$ cat config.mk
export PLATFORM = ihp-sg13g2
export DESIGN_NAME = memory_bus_arbiter
export DESIGN_NICKNAME = d
export VERILOG_FILES = /design/src/rtl/memory_bus_arbiter_pkg.sv /design/src/rtl/memory_bus_arbiter_halt_timer.sv /design/src/rtl/memory_bus_arbiter.sv
export SDC_FILE = /design/constraint.sdc
export NUM_CORES = 1
export LEC_CHECK = 0
export ABC_CLOCK_PERIOD_IN_PS = 1330
export BUFFER_PORTS_ARGS = -buffer_cell sg13g2_buf_2
export CAP_MARGIN = 0
export CORE_MARGIN = 24
export CORE_UTILIZATION = 50
export DETAILED_ROUTE_END_ITERATION = 6
export PLACE_DENSITY = 0.92
export SYNTH_ARGS = -nofsm -noshare
export SYNTH_HDL_FRONTEND = slang
export SYNTH_SLANG_ARGS = --single-unit
$ cat constraint.sdc
create_clock -name clk -period 1.33 [get_ports clk]
set_input_delay 0.133 -clock clk [delete_from_list [all_inputs] [get_ports clk]]
set_output_delay 0.133 -clock clk [all_outputs]
set_load 0.1 [all_outputs]
$ cat src/rtl/memory_bus_arbiter_pkg.sv
// Shared definitions for the CPU/DMA memory bus arbiter and its integration:
// FSM state encoding, requester identities and the halt counter width.
package memory_bus_arbiter_pkg;

   localparam int unsigned HALT_CNT_W = 12;

   localparam logic REQ_CPU = 1'b0;
   localparam logic REQ_DMA = 1'b1;

   typedef enum logic [1:0] {
      ST_IDLE     = 2'd0,
      ST_ACCESS   = 2'd1,
      ST_COMPLETE = 2'd2
   } arb_state_t;

   function automatic logic other_requester(input logic id);
      return (id == REQ_CPU) ? REQ_DMA : REQ_CPU;
   endfunction

endpackage

$ cat src/rtl/memory_bus_arbiter_halt_timer.sv
// Halt watchdog: counts stalled access cycles and flags when the next stalled
// cycle would reach the configured limit.
module memory_bus_arbiter_halt_timer #(
   parameter int unsigned HALT_TIMEOUT = 4095
) (
   input  logic clk,
   input  logic reset,
   input  logic clear,
   input  logic count,
   output logic expired
);
   import memory_bus_arbiter_pkg::*;

   localparam logic [HALT_CNT_W-1:0] LAST_COUNT = HALT_CNT_W'(HALT_TIMEOUT - 32'd1);
   localparam logic [HALT_CNT_W-1:0] CNT_ONE    = HALT_CNT_W'(32'd1);
   localparam logic [HALT_CNT_W-1:0] CNT_ZERO   = HALT_CNT_W'(32'd0);

   logic [HALT_CNT_W-1:0] count_r;

   // Stalled-cycle counter; forced to zero whenever no access is in flight.
   always_ff @(posedge clk) begin
      if (!reset) begin
         count_r <= CNT_ZERO;
      end else if (clear) begin
         count_r <= CNT_ZERO;
      end else if (count && !expired) begin
         count_r <= count_r + CNT_ONE;
      end else begin
         count_r <= count_r;
      end
   end

   // The stalled cycle that sees this high is the HALT_TIMEOUT-th one.
   assign expired = (count_r >= LAST_COUNT);

endmodule

$ cat src/rtl/memory_bus_arbiter.sv
// Round-robin arbiter granting single CPU or DMA accesses onto a stallable
// memory bus, with a sticky abort flag for accesses stuck on halt.
module memory_bus_arbiter #(
   parameter int unsigned HALT_TIMEOUT = 4095
) (
   input  logic        clk,
   input  logic        reset,
   input  logic        cpu_request,
   input  logic        dma_request,
   input  logic [23:0] cpu_address,
   input  logic [23:0] dma_address,
   input  logic [7:0]  cpu_data_in,
   input  logic [7:0]  dma_data_in,
   input  logic        cpu_write_enable,
   input  logic        dma_write_enable,
   output logic [7:0]  cpu_data_out,
   output logic [7:0]  dma_data_out,
   output logic        cpu_done,
   output logic        dma_done,
   output logic        grant,
   output logic [23:0] mem_address,
   output logic [7:0]  mem_data_out,
   output logic        mem_bus_enable,
   output logic        mem_write_enable,
   input  logic [7:0]  mem_data_in,
   input  logic        mem_bus_halt,
   output logic        timeout_error
);
   import memory_bus_arbiter_pkg::*;

   arb_state_t state_r;
   logic       rr_prio_r;
   logic       owner_s;
   logic       clear_s;
   logic       count_s;
   logic       expired_s;

   // Tie goes to whoever was not granted last; a lone request always wins.
   always_comb begin
      owner_s = REQ_CPU;
      if (cpu_request && dma_request) begin
         owner_s = rr_prio_r;
      end else if (dma_request) begin
         owner_s = REQ_DMA;
      end else begin
         owner_s = REQ_CPU;
      end
   end

   assign clear_s = (state_r != ST_ACCESS);
   assign count_s = (state_r == ST_ACCESS) && mem_bus_halt;

   memory_bus_arbiter_halt_timer #(
      .HALT_TIMEOUT (HALT_TIMEOUT)
   ) halt_timer (
      .clk     (clk),
      .reset   (reset),
      .clear   (clear_s),
      .count   (count_s),
      .expired (expired_s)
   );

   // Arbitration FSM; every bus and requester output is registered here.
   always_ff @(posedge clk) begin
      if (!reset) begin
         state_r          <= ST_IDLE;
         rr_prio_r        <= REQ_CPU;
         grant            <= REQ_CPU;
         mem_address      <= 24'h000000;
         mem_data_out     <= 8'h00;
         mem_bus_enable   <= 1'b0;
         mem_write_enable <= 1'b0;
         cpu_data_out     <= 8'h00;
         dma_data_out     <= 8'h00;
         cpu_done         <= 1'b0;
         dma_done         <= 1'b0;
         timeout_error    <= 1'b0;
      end else begin
         cpu_done <= 1'b0;
         dma_done <= 1'b0;
         case (state_r)
            ST_IDLE: begin
               if (cpu_request || dma_request) begin
                  grant            <= owner_s;
                  rr_prio_r        <= other_requester(owner_s);
                  mem_address      <= (owner_s == REQ_DMA) ? dma_address : cpu_address;
                  mem_data_out     <= (owner_s == REQ_DMA) ? dma_data_in : cpu_data_in;
                  mem_write_enable <= (owner_s == REQ_DMA) ? dma_write_enable : cpu_write_enable;
                  mem_bus_enable   <= 1'b1;
                  state_r          <= ST_ACCESS;
               end
            end
            ST_ACCESS: begin
               if (!mem_bus_halt || expired_s) begin
                  // A timed-out abort leaves read data untouched.
                  if (mem_bus_halt) begin
                     timeout_error <= 1'b1;
                  end else if (!mem_write_enable) begin
                     if (grant == REQ_DMA) begin
                        dma_data_out <= mem_data_in;
                     end else begin
                        cpu_data_out <= mem_data_in;
                     end
                  end
                  if (grant == REQ_DMA) begin
                     dma_done <= 1'b1;
                  end else begin
                     cpu_done <= 1'b1;
                  end
                  mem_bus_enable   <= 1'b0;
                  mem_write_enable <= 1'b0;
                  state_r          <= ST_COMPLETE;
               end
            end
            ST_COMPLETE: begin
               state_r <= ST_IDLE;
            end
            default: begin
               mem_bus_enable   <= 1'b0;
               mem_write_enable <= 1'b0;
               state_r          <= ST_IDLE;
            end
         endcase
      end
   end

endmodule

==> impl_metrics.py, run 1 <==
metrics = {
    "floorplanning": {
        "start_util": 0.521,
        "fp.coreArea_um2": 10800,
        "die_h_um": 154,
        "die_area_um2": 23800,
        "die_w_um": 154,
        "rows": 27,
        "taps": 0,
        "ios": 133,
    },
    "critical_path": {
        "arrival_ns": 1.43,
        "cp_slowest_cell": "dfrbpq_1",
        "required_ns": 1.52,
        "r2r_start": "state_r[1]$_SDFFE_PN0P_",
        "reg2reg_depth": 6,
        "crit_chain": "nor2_1 > nor2b_1 > and2_1 > buf_2 > a22oi_1 > a21oi_1",
        "cp-start-kind": "flop",
        "worstSetupPathType": "flop to flop",
        "cpPeakStageDelay_ns": 0.21,
        "crit_fanout": 8,
        "worst-r2r-setup-slack_ns": 0.09,
        "reg2reg_to": "mem_address[23]$_SDFFE_PN0P_",
        "end_kind": "flop",
    },
    "drt": {
        "drc": 0,
        "firstDrtPassIters": 5,
        "wl_metal3_mm": 6.17,
        "wl_per_cell_um": 30.3,
        "wl_mm": 17.9,
        "via_count": 3483,
        "drt_iter0_drc": 334,
        "ant_nets": 0,
        "via_per_inst": 5.90,
        "wl_metal4_mm": 1.93,
        "wl_metal2_mm": 9.74,
    },
    "yosys": {
        "avgSynthCellArea_um2": 18.2,
        "seq_area_frac_synth": 0.600,
        "synth-compound-area-share": 0.158,
        "synth.mux.area_fraction": 0.0290,
        "synthXorXnorAreaFrac": 0.0258,
        "ys_warn_count": 1,
        "synthTopCellsByArea": "dfrbpq_1 60%, a21oi_1 7.2%, a22oi_1 6.4%",
        "synth-seq-cells": 69,
        "yosys-top-cells-count": "69 x dfrbpq_1, 45 x a21oi_1, 43 x nand2_1",
        "syn_area_um2": 5640,
        "synthSimpleGateAreaFrac": 0.154,
        "synth_comb_area_leader": "compound AO/OA/AOI/OAI gates",
        "postSynthCellCount": 310,
        "yosysTopAreaCellShare": 0.600,
        "yosysTopAreaCell": "dfrbpq_1",
        "synth_cell_type_count": 27,
        "ys.flop_type": "dfrbpq_1",
        "synth_most_common_cell": "dfrbpq_1",
    },
    "timing": {
        "period_minus_slack_ns": 1.24,
        "drv_fanout": 1,
        "postLayoutSetupSlackWorst_ns": 0.0913,
        "max_clock_freq_mhz": 807,
        "worst_pin_slew_ns": 0.236,
        "setup_violations": 0,
        "whs_ns": 0.0204,
        "post-route-period-util": 0.931,
        "max_slew_margin": 0.906,
        "maxSlewViolCount": 0,
        "hold_viol": 0,
        "finalSetupTns_ns": 0,
        "rsz0062_at_grt": "false",
        "timing.clock.skew_ns": 0.00688,
    },
    "final_layout": {
        "drive_gt1_frac": 0.269,
        "fin_nets": 660,
        "final_util": 0.792,
        "instances_no_fill": 590,
        "diodes": 0,
        "stdcell_area_um2": 8570,
        "nFillCells": 409,
        "area_growth_pct": 52.0,
    },
    "clocking": {
        "cts_tree": "done",
        "clkSinkCount": 69,
        "numCtsBuffers": 17,
        "clk_pin_slew_worst_paths_ns": 0.03,
        "cts_setup_buffers": 0,
        "htree_levels": 4,
        "cts_root_buf": "buf_4",
        "clk_path_buf_depth": 2,
        "clock_latency_ns": 0.34,
    },
    "power": {
        "p_switching_mw": 1.33,
        "pwr-share-clk": 0.280,
        "pwr-share-seq": 0.547,
        "intPower_mw": 4.17,
        "ir_worst_vdd_uv": 8560,
        "leakage_nw": 213,
        "total_power_mw": 5.50,
        "cellPowerDensity_nw_per_um2": 641,
        "swShare": 0.242,
        "pwr-share-comb": 0.172,
    },
    "placement": {
        "placed_cell_area_um2": 7370,
        "dp.cells": 517,
        "numPortBuffers": 132,
        "hpwl_mm": 12.1,
        "gp_congestion": 0.567,
        "pre_cts_ws_ns": 0.128,
    },
    "min_path": {
        "hold_path.class": "input port to flop",
        "hold_start": "cpu_address[17]",
        "hold_path_end": "mem_address[17]$_SDFFE_PN0P_",
        "holdPathStages": 3,
    },
    "grt": {
        "antenna_found_initial": 0,
        "grtUsageTotal": 0.0993,
        "grt_pass1_wl_mm": 25.4,
        "grt_pass1_vias": 3283,
        "grt_overflow": 0,
        "grt_max_degree": 17,
    },
    "outcome": {
        "status": "finished, violations left",
        "violations": "fanout limit",
    },
    "run": {
        "max_cap_violations": 0,
    },
}
## what timing repair did
action | 4_1_cts | 5_1_grt
endpoints found under the setup margin | 0 | 6
endpoints found under the hold margin | 41 | 6
gates resized for setup | 0 | 4
hold buffers | 41 | 4
## registers in the layout, indices dropped and copies added, names as in the netlist
| name | cells |
|---|---|
| dma_data_out | 8 |
| timeout_error | 1 |
| dma_done | 1 |
| mem_write_enable | 1 |
| cpu_data_out | 8 |
| grant | 1 |
| mem_address | 24 |
| mem_data_out | 8 |
| cpu_done | 1 |
| mem_bus_enable | 1 |
| halt_timer.count_r | 12 |
| state_r | 2 |
| rr_prio_r | 1 |
## cells in the final DEF, fill, tap and decap left out
| cell type | Yosys | routed |
|---|---|---|
| a21oi_1 | 45 | 45 |
| a21oi_2 | 1 | 1 |
| a22oi_1 | 33 | 33 |
| and2_1 | 11 | 11 |
| and3_1 | 1 | 1 |
| buf_1 | 15 | 22 |
| buf_2 | 4 | 135 |
| buf_4 | 0 | 2 |
| buf_8 | 0 | 16 |
| dfrbpq_1 | 69 | 69 |
| dlygate4sd3_1 | 0 | 45 |
| inv_1 | 7 | 18 |
| mux2_1 | 9 | 9 |
| nand2_1 | 43 | 43 |
| nand2_2 | 1 | 1 |
| nand2b_1 | 1 | 1 |
| nand3_1 | 8 | 8 |
| nand3b_1 | 1 | 1 |
| nand4_1 | 4 | 4 |
| nor2_1 | 22 | 22 |
| nor2_2 | 1 | 1 |
| nor2b_1 | 3 | 3 |
| nor2b_2 | 1 | 1 |
| nor3_1 | 2 | 2 |
| nor3_2 | 2 | 2 |
| nor4_1 | 3 | 3 |
| o21ai_1 | 12 | 12 |
| tiehi | 1 | 69 |
| xnor2_1 | 6 | 6 |
| xor2_1 | 4 | 4 |
## area by class of cell
class,instances,area (um2),share of cell area
clock inverter,11,59.9,0.00699
timing repair buffer,203,2130,0.249
sequential,69,3380,0.394
clock buffer,17,392,0.0457
tie,69,501,0.0584
multi-input combinational,214,2070,0.241
inverter,7,38.1,0.00445
## worst max path at each step
stage,startpoint,endpoint,slack [ns],cells after the start
after floorplan,mem_write_enable$_SDFFE_PN0P_,dma_data_out[0]$_SDFFE_PN0P_,0.1,5
after global placement,state_r[0]$_SDFFE_PN0P_,halt_timer.count_r[7]$_SDFFE_PP0P_,0.22,5
after detailed placement,cpu_request,mem_data_out[6]$_SDFFE_PN0P_,0.13,8
after CTS,grant$_SDFFE_PN0P_,grant,0.08,2
after global routing,state_r[1]$_SDFFE_PN0P_,mem_address[23]$_SDFFE_PN0P_,0.02,6
final,state_r[1]$_SDFFE_PN0P_,mem_address[23]$_SDFFE_PN0P_,0.09,6
## per-layer routing
metal,GRT usage,share of wire
Metal2,0.278,0.54
Metal3,0.123,0.34
Metal4,0.0164,0.11
Metal5,0,0.0027
## critical path, delay by kind of cell, from the launching register on
| family | cells | cell delay (ns) |
|---|---|---|
| flops | 1 | 0.21 |
| compound gates | 2 | 0.26 |
| simple gates | 3 | 0.45 |
| buf+inv | 1 | 0.18 |
## kinds of logic (layout without fill, tap and decap cells)
family,after synthesis,count (layout)
other,1,69
xor gates and xnor gates,10,10
DFF,69,69
AOI/OAI and AO/OA,91,91
buffers and inverters,26,238
muxes,9,9
and+or+nand+nor,104,104
## power by group through the flow
stage                     Combinational (mW)  Sequential, mW  Clock [mW]
final                                  0.947            3.01        1.54
after global routing                   0.993            3.01        1.65
after CTS                              0.905            3.00        1.54
after detailed placement               0.825            3.03           0
after global placement                 0.804            3.02           0
after floorplan                        0.210            3.40           0
No activity file was read; power rests on OpenSTA's default activity.
==> run 2, diff against run 1 <==
--- a/config.mk
+++ b/config.mk
@@ -11,7 +11,8 @@
 export CORE_MARGIN = 24
 export CORE_UTILIZATION = 50
 export DETAILED_ROUTE_END_ITERATION = 6
-export PLACE_DENSITY = 0.92
+export PLACE_DENSITY = 0.91
 export SYNTH_ARGS = -nofsm -noshare
 export SYNTH_HDL_FRONTEND = slang
+export SYNTH_HIERARCHICAL = 1
 export SYNTH_SLANG_ARGS = --single-unit
==> impl_metrics.py, run 2 <==
metrics = {
    "outcome": {
        "status": "finished, violations left",
        "violations": "fanout limit",
    },
    "yosys": {
        "ys.flop_type": "dfrbpq_1",
        "postSynthCellCount": 324,
        "synth_cell_type_count": 30,
        "ys_warn_count": 4,
        "yosys-top-cells-count": "69 x dfrbpq_1, 51 x a21oi_1, 45 x nand2_1",
        "synth-compound-area-share": 0.164,
        "avgSynthCellArea_um2": 18.2,
        "synth_comb_area_leader": "simple AND/OR/NAND/NOR gates",
        "syn_area_um2": 5890,
        "synthXorXnorAreaFrac": 0,
        "yosysTopAreaCellShare": 0.574,
        "synth.mux.area_fraction": 0.0277,
        "synthTopCellsByArea": "dfrbpq_1 57%, a21oi_1 7.9%, a22oi_1 6.3%",
        "synth-seq-cells": 69,
        "synthSimpleGateAreaFrac": 0.183,
        "seq_area_frac_synth": 0.574,
        "synth_most_common_cell": "dfrbpq_1",
        "yosysTopAreaCell": "dfrbpq_1",
    },
    "clocking": {
        "cts_tree": "done",
        "clk_pin_slew_worst_paths_ns": 0.03,
        "numCtsBuffers": 17,
        "clk_path_buf_depth": 2,
        "htree_levels": 4,
        "cts_root_buf": "buf_4",
        "clkSinkCount": 69,
        "clock_latency_ns": 0.33,
    },
    "grt": {
        "grtUsageTotal": 0.0938,
        "grt_pass1_wl_mm": 25.2,
        "grt_pass1_vias": 3452,
        "antenna_found_initial": 0,
        "grt_overflow": 0,
        "grt_max_degree": 17,
    },
    "final_layout": {
        "nFillCells": 491,
        "largestRegisters": "mem_address (24), halt_timer/count_r (12)",
        "largest_reg_flops": 24,
        "final_cell_mix": "137 x buf_2, 69 x dfrbpq_1, 69 x tiehi",
        "fin_nets": 677,
        "drive_gt1_frac": 0.277,
        "regMostFlops": "mem_address",
        "multiInputGateArea_um2": 2220,
        "area_growth_pct": 48.0,
        "diodes": 0,
        "final_common_cell": "buf_2",
        "seq_area_um2": 3380,
    },
    "timing": {
        "finalSetupTns_ns": 0,
        "maxSlewViolCount": 0,
        "drv_fanout": 1,
        "rsz0062_at_grt": "false",
        "post-route-period-util": 0.916,
        "setup_violations": 0,
        "max_slew_margin": 0.900,
        "period_minus_slack_ns": 1.22,
        "hold_viol": 0,
        "postLayoutSetupSlackWorst_ns": 0.112,
        "worst_pin_slew_ns": 0.252,
        "max_clock_freq_mhz": 821,
        "timing.clock.skew_ns": 0.00646,
    },
    "critical_path": {
        "crit_buf_inv": 0,
        "crit_fanout": 6,
        "required_ns": 1.53,
        "cp_slowest_cell": "dfrbpq_1",
        "crit_chain": "nor2b_2 > and2_2 > nand3_1 > or2_1 > or3_1 > a21oi_2",
        "cpPeakStageDelay_ns": 0.21,
        "arrival_ns": 1.42,
        "worst-r2r-setup-slack_ns": 0.11,
        "path_delay_family": "simple AND/OR/NAND/NOR gates",
        "cp-start-kind": "flop",
        "end_kind": "flop",
        "worstSetupPathType": "flop to flop",
    },
    "drt": {
        "wl_mm": 16.9,
        "firstDrtPassIters": 4,
        "wl_per_cell_um": 27.8,
        "drc": 0,
        "drt_iter0_drc": 231,
        "ant_nets": 0,
        "wl_metal3_mm": 7.17,
        "wl_metal2_mm": 8.63,
        "via_count": 3414,
        "wl_metal4_mm": 1.06,
        "via_per_inst": 5.62,
    },
    "run": {
        "max_cap_violations": 0,
    },
    "floorplanning": {
        "die_area_um2": 24500,
        "rows": 28,
        "ios": 133,
        "taps": 0,
        "die_h_um": 157,
        "die_w_um": 157,
        "start_util": 0.513,
        "fp.coreArea_um2": 11500,
    },
    "placement": {
        "numPortBuffers": 132,
        "gp_congestion": 0.589,
        "hpwl_mm": 12.2,
        "pre_cts_ws_ns": 0.120,
    },
    "power": {
        "ir_worst_vdd_uv": 9350,
        "leakage_nw": 238,
        "cellPowerDensity_nw_per_um2": 623,
        "total_power_mw": 5.43,
    },
    "min_path": {
        "hold_path.class": "input port to flop",
    },
}
## run 2: worst reg2reg max path: cells and delay by family (launching register included)
| kind | cells | stage delay, ns |
|---|---|---|
| flops | 1 | 0.21 |
| compound gates | 1 | 0.07 |
| simple gates | 5 | 0.82 |
## run 2: power breakdown
part	total, mW	switching (mW)	internal [mW]
logic	0.906	0.627	0.279
registers	3.00	0.0491	2.95
clock network	1.53	0.597	0.929
total	5.43	1.27	4.16
## run 2: worst paths after layout
kind | from | end | cells after the start
worst max register to register | state_r[0]$_SDFFE_PN0P_ | halt_timer/count_r[5]$_SDFFE_PP0P_ | 6
worst min register to register | timeout_error$_SDFFE_PN0P_ | timeout_error$_SDFFE_PN0P_ | 2
worst max-delay path | state_r[0]$_SDFFE_PN0P_ | halt_timer/count_r[5]$_SDFFE_PP0P_ | 6
worst min-delay path | dma_address[15] | mem_address[15]$_SDFFE_PN0P_ | 3
## run 2: kinds of logic after synthesis
| family | after synthesis |
|---|---|
| AOI/OAI and AO/OA | 99 |
| buffers and inverters | 27 |
| DFF | 69 |
| muxes | 9 |
| other | 2 |
| and+or+nand+nor | 118 |
## run 2: stage by stage
stage                     cells  cell area, um2  utilization  hold WS [ns]
after floorplan             391            6380            -         0.232
after global placement      539            7610        0.663         0.287
after detailed placement    539            7610        0.663         0.283
after CTS                   606            8700        0.758       0.00317
after global routing        607            8720        0.759       0.00271
final                       607            8720        0.759        0.0101
## run 2: what timing repair did
| item | in CTS | in global routing |
|---|---|---|
| endpoints found under the hold margin | 39 | 0 |
| setup buffers | 0 | 1 |
| resized for setup | 0 | 4 |
| endpoints found under the setup margin | 0 | 9 |
| hold buffers | 39 | 0 |
## run 2: layout make-up
cell class | instances | area share
tie cells | 69 | 0.0575
repair buffers | 207 | 0.243
clock buffers | 17 | 0.0450
inverters | 8 | 0.00520
clock inverters | 11 | 0.00687
multi-input cells | 226 | 0.254
flip-flops and latches | 69 | 0.388
## run 2: metal layers
layer	vias up	track usage	part of all wire
Metal2	1571	0.247	0.51
Metal1	1685	-	-
Metal3	158	0.137	0.43
Metal5	-	0	0
Metal4	0	0.00432	0.063
==> run 3, diff against run 2 <==
--- a/config.mk
+++ b/config.mk
@@ -11,7 +11,10 @@
 export CORE_MARGIN = 24
 export CORE_UTILIZATION = 50
 export DETAILED_ROUTE_END_ITERATION = 6
+export GPL_TIMING_DRIVEN = 0
+export HOLD_SLACK_MARGIN = 0.1
 export PLACE_DENSITY = 0.91
+export SLEW_MARGIN = 10
 export SYNTH_ARGS = -nofsm -noshare
 export SYNTH_HDL_FRONTEND = slang
 export SYNTH_HIERARCHICAL = 1
==> impl_metrics.py, run 3 (synthesis results as in run 2) <==
metrics = {
    "clocking": {
        "cts_root_buf": "buf_4",
        "numCtsBuffers": 17,
        "cts_tree": "done",
        "clk_path_buf_depth": 2,
        "htree_levels": 4,
        "clk_pin_slew_worst_paths_ns": 0.04,
        "clkSinkCount": 69,
        "clock_latency_ns": 0.33,
    },
    "drt": {
        "drc": 0,
        "via_count": 3872,
        "drt_iter0_drc": 400,
        "firstDrtPassIters": 5,
        "wl_mm": 21.5,
        "wl_per_cell_um": 32.8,
        "via_per_inst": 5.92,
        "ant_nets": 0,
    },
    "final_layout": {
        "largest_reg_flops": 24,
        "largestRegisters": "mem_address (24), halt_timer/count_r (12)",
        "fin_nets": 724,
        "drive_gt1_frac": 0.283,
        "area_growth_pct": 61.5,
        "final_cell_mix": "145 x buf_2, 76 x dlygate4sd3_1, 69 x tiehi",
        "regMostFlops": "mem_address",
        "final_common_cell": "buf_2",
        "diodes": 0,
    },
    "critical_path": {
        "end_kind": "flop",
        "crit_fanout": 8,
        "path_common_cell": "buf_2",
        "cp_slowest_cell": "dfrbpq_1",
        "cp-start-kind": "flop",
        "worst-r2r-setup-slack_ns": -0.006,
        "arrival_ns": 1.53,
        "cpPeakStageDelay_ns": 0.23,
        "reg2reg_depth": 7,
        "worstSetupPathType": "flop to flop",
        "required_ns": 1.52,
        "critical_path_cell_count": 7,
        "crit_buf_inv": 3,
        "crit_chain": "nor2_2 > and3_1 > buf_2 > buf_8 > buf_2 > a22oi_1 > a21oi_1",
        "path_delay_family": "buffers and inverters",
    },
    "outcome": {
        "violations": "fanout limit, setup timing",
        "status": "finished, violations left",
    },
    "timing": {
        "post-route-period-util": 1.00,
        "postLayoutSetupSlackWorst_ns": -0.00649,
        "max_clock_freq_mhz": 748,
        "period_minus_slack_ns": 1.34,
        "hold_viol": 0,
        "setup_violations": 1,
        "maxSlewViolCount": 0,
        "worst_pin_slew_ns": 0.264,
        "whs_ns": 0.167,
        "max_slew_margin": 0.895,
        "timing.clock.skew_ns": 0.00609,
        "drv_fanout": 1,
    },
    "grt": {
        "grt_overflow": 0,
        "grt_max_degree": 17,
        "antenna_found_initial": 0,
        "grt_pass1_vias": 3799,
        "grtUsageTotal": 0.116,
        "grt_pass1_wl_mm": 29.9,
    },
    "power": {
        "ir_worst_vdd_uv": 14100,
        "leakage_nw": 216,
        "cellPowerDensity_nw_per_um2": 591,
    },
    "floorplanning": {
        "ios": 133,
        "fp.coreArea_um2": 11500,
        "die_area_um2": 24500,
        "die_w_um": 157,
        "die_h_um": 157,
        "taps": 0,
        "start_util": 0.513,
        "rows": 28,
    },
    "placement": {
        "gp_congestion": 0.582,
        "pre_cts_ws_ns": -0.0551,
        "numPortBuffers": 132,
        "hpwl_mm": 12.6,
    },
    "min_path": {
        "hold_path.class": "input port to flop",
        "holdPathStages": 4,
    },
    "run": {
        "max_cap_violations": 0,
    },
}
==> run 3: changes by cell type in the layout (fill, tap and decap cells not counted), sizes merged <==
cell | previous run | this run
buf | 185 | 195
dlygate4sd3 | 39 | 76
==> run 3: layer usage <==
layer,GRT usage,wire length (um),vias to the layer above
Metal5,0,50,-
Metal4,0.0305,2630,6
Metal3,0.151,8300,287
Metal2,0.303,10500,1788
Metal1,-,-,1791
==> run 3: worst reg2reg max path, stage delays in order (launching register included) <==
cell and delay [ns]:
dfrbpq_1 0.23, nor2_2 0.12, and3_1 0.15, buf_2 0.14, buf_8 0.11, buf_2 0.14
a22oi_1 0.16, a21oi_1 0.15
==> run 3: worst paths after layout <==
path / start / endpoint
worst max register to register: state_r[1]$_SDFFE_PN0P_ / mem_address[13]$_SDFFE_PN0P_
worst min register to register: timeout_error$_SDFFE_PN0P_ / timeout_error$_SDFFE_PN0P_
worst max-delay path: state_r[1]$_SDFFE_PN0P_ / mem_address[13]$_SDFFE_PN0P_
worst min-delay path: cpu_request / rr_prio_r$_SDFFE_PN0P_
==> run 3: final cells by class <==
cell class | instances | area, um2
Multi-Input combinational cell | 226 | 2230
Sequential cell | 69 | 3380
Fill cell | 391 | 1970
Timing Repair Buffer | 235 | 2670
Inverter | 8 | 45.4
Clock buffer | 17 | 392
Tie cell | 69 | 501
Clock inverter | 11 | 59.9
Buffer | 19 | 243
==> run 3: timing repair <==
| action | CTS | global route |
|---|---|---|
| endpoints found under the hold margin | 56 | 0 |
| endpoints found under the setup margin | 21 | 40 |
| pin swaps | 4 | 1 |
| gates resized for setup | 2 | 11 |
| hold buffers | 76 | 0 |
| setup buffers | 6 | 3 |
==> run 3: stage by stage <==
step	TNS (ns)	utilization	power [mW]	std cells	instance area (um2)
after floorplan	0	-	3.60	391	6380
after global placement	-0.0516	0.660	3.82	523	7580
after global routing	-0.173	0.829	5.78	654	9510
after CTS	0	0.824	5.53	651	9460
final	-0.00649	0.829	5.62	654	9510
after detailed placement	-0.402	0.671	3.86	541	7710
==> run 3: power by group <==
| part | total [mW] | switching [mW] | internal, mW |
|---|---|---|---|
| clock | 1.55 | 0.622 | 0.931 |
| sequential | 3.00 | 0.0501 | 2.95 |
| combinational | 1.07 | 0.694 | 0.376 |
| total | 5.62 | 1.37 | 4.26 |
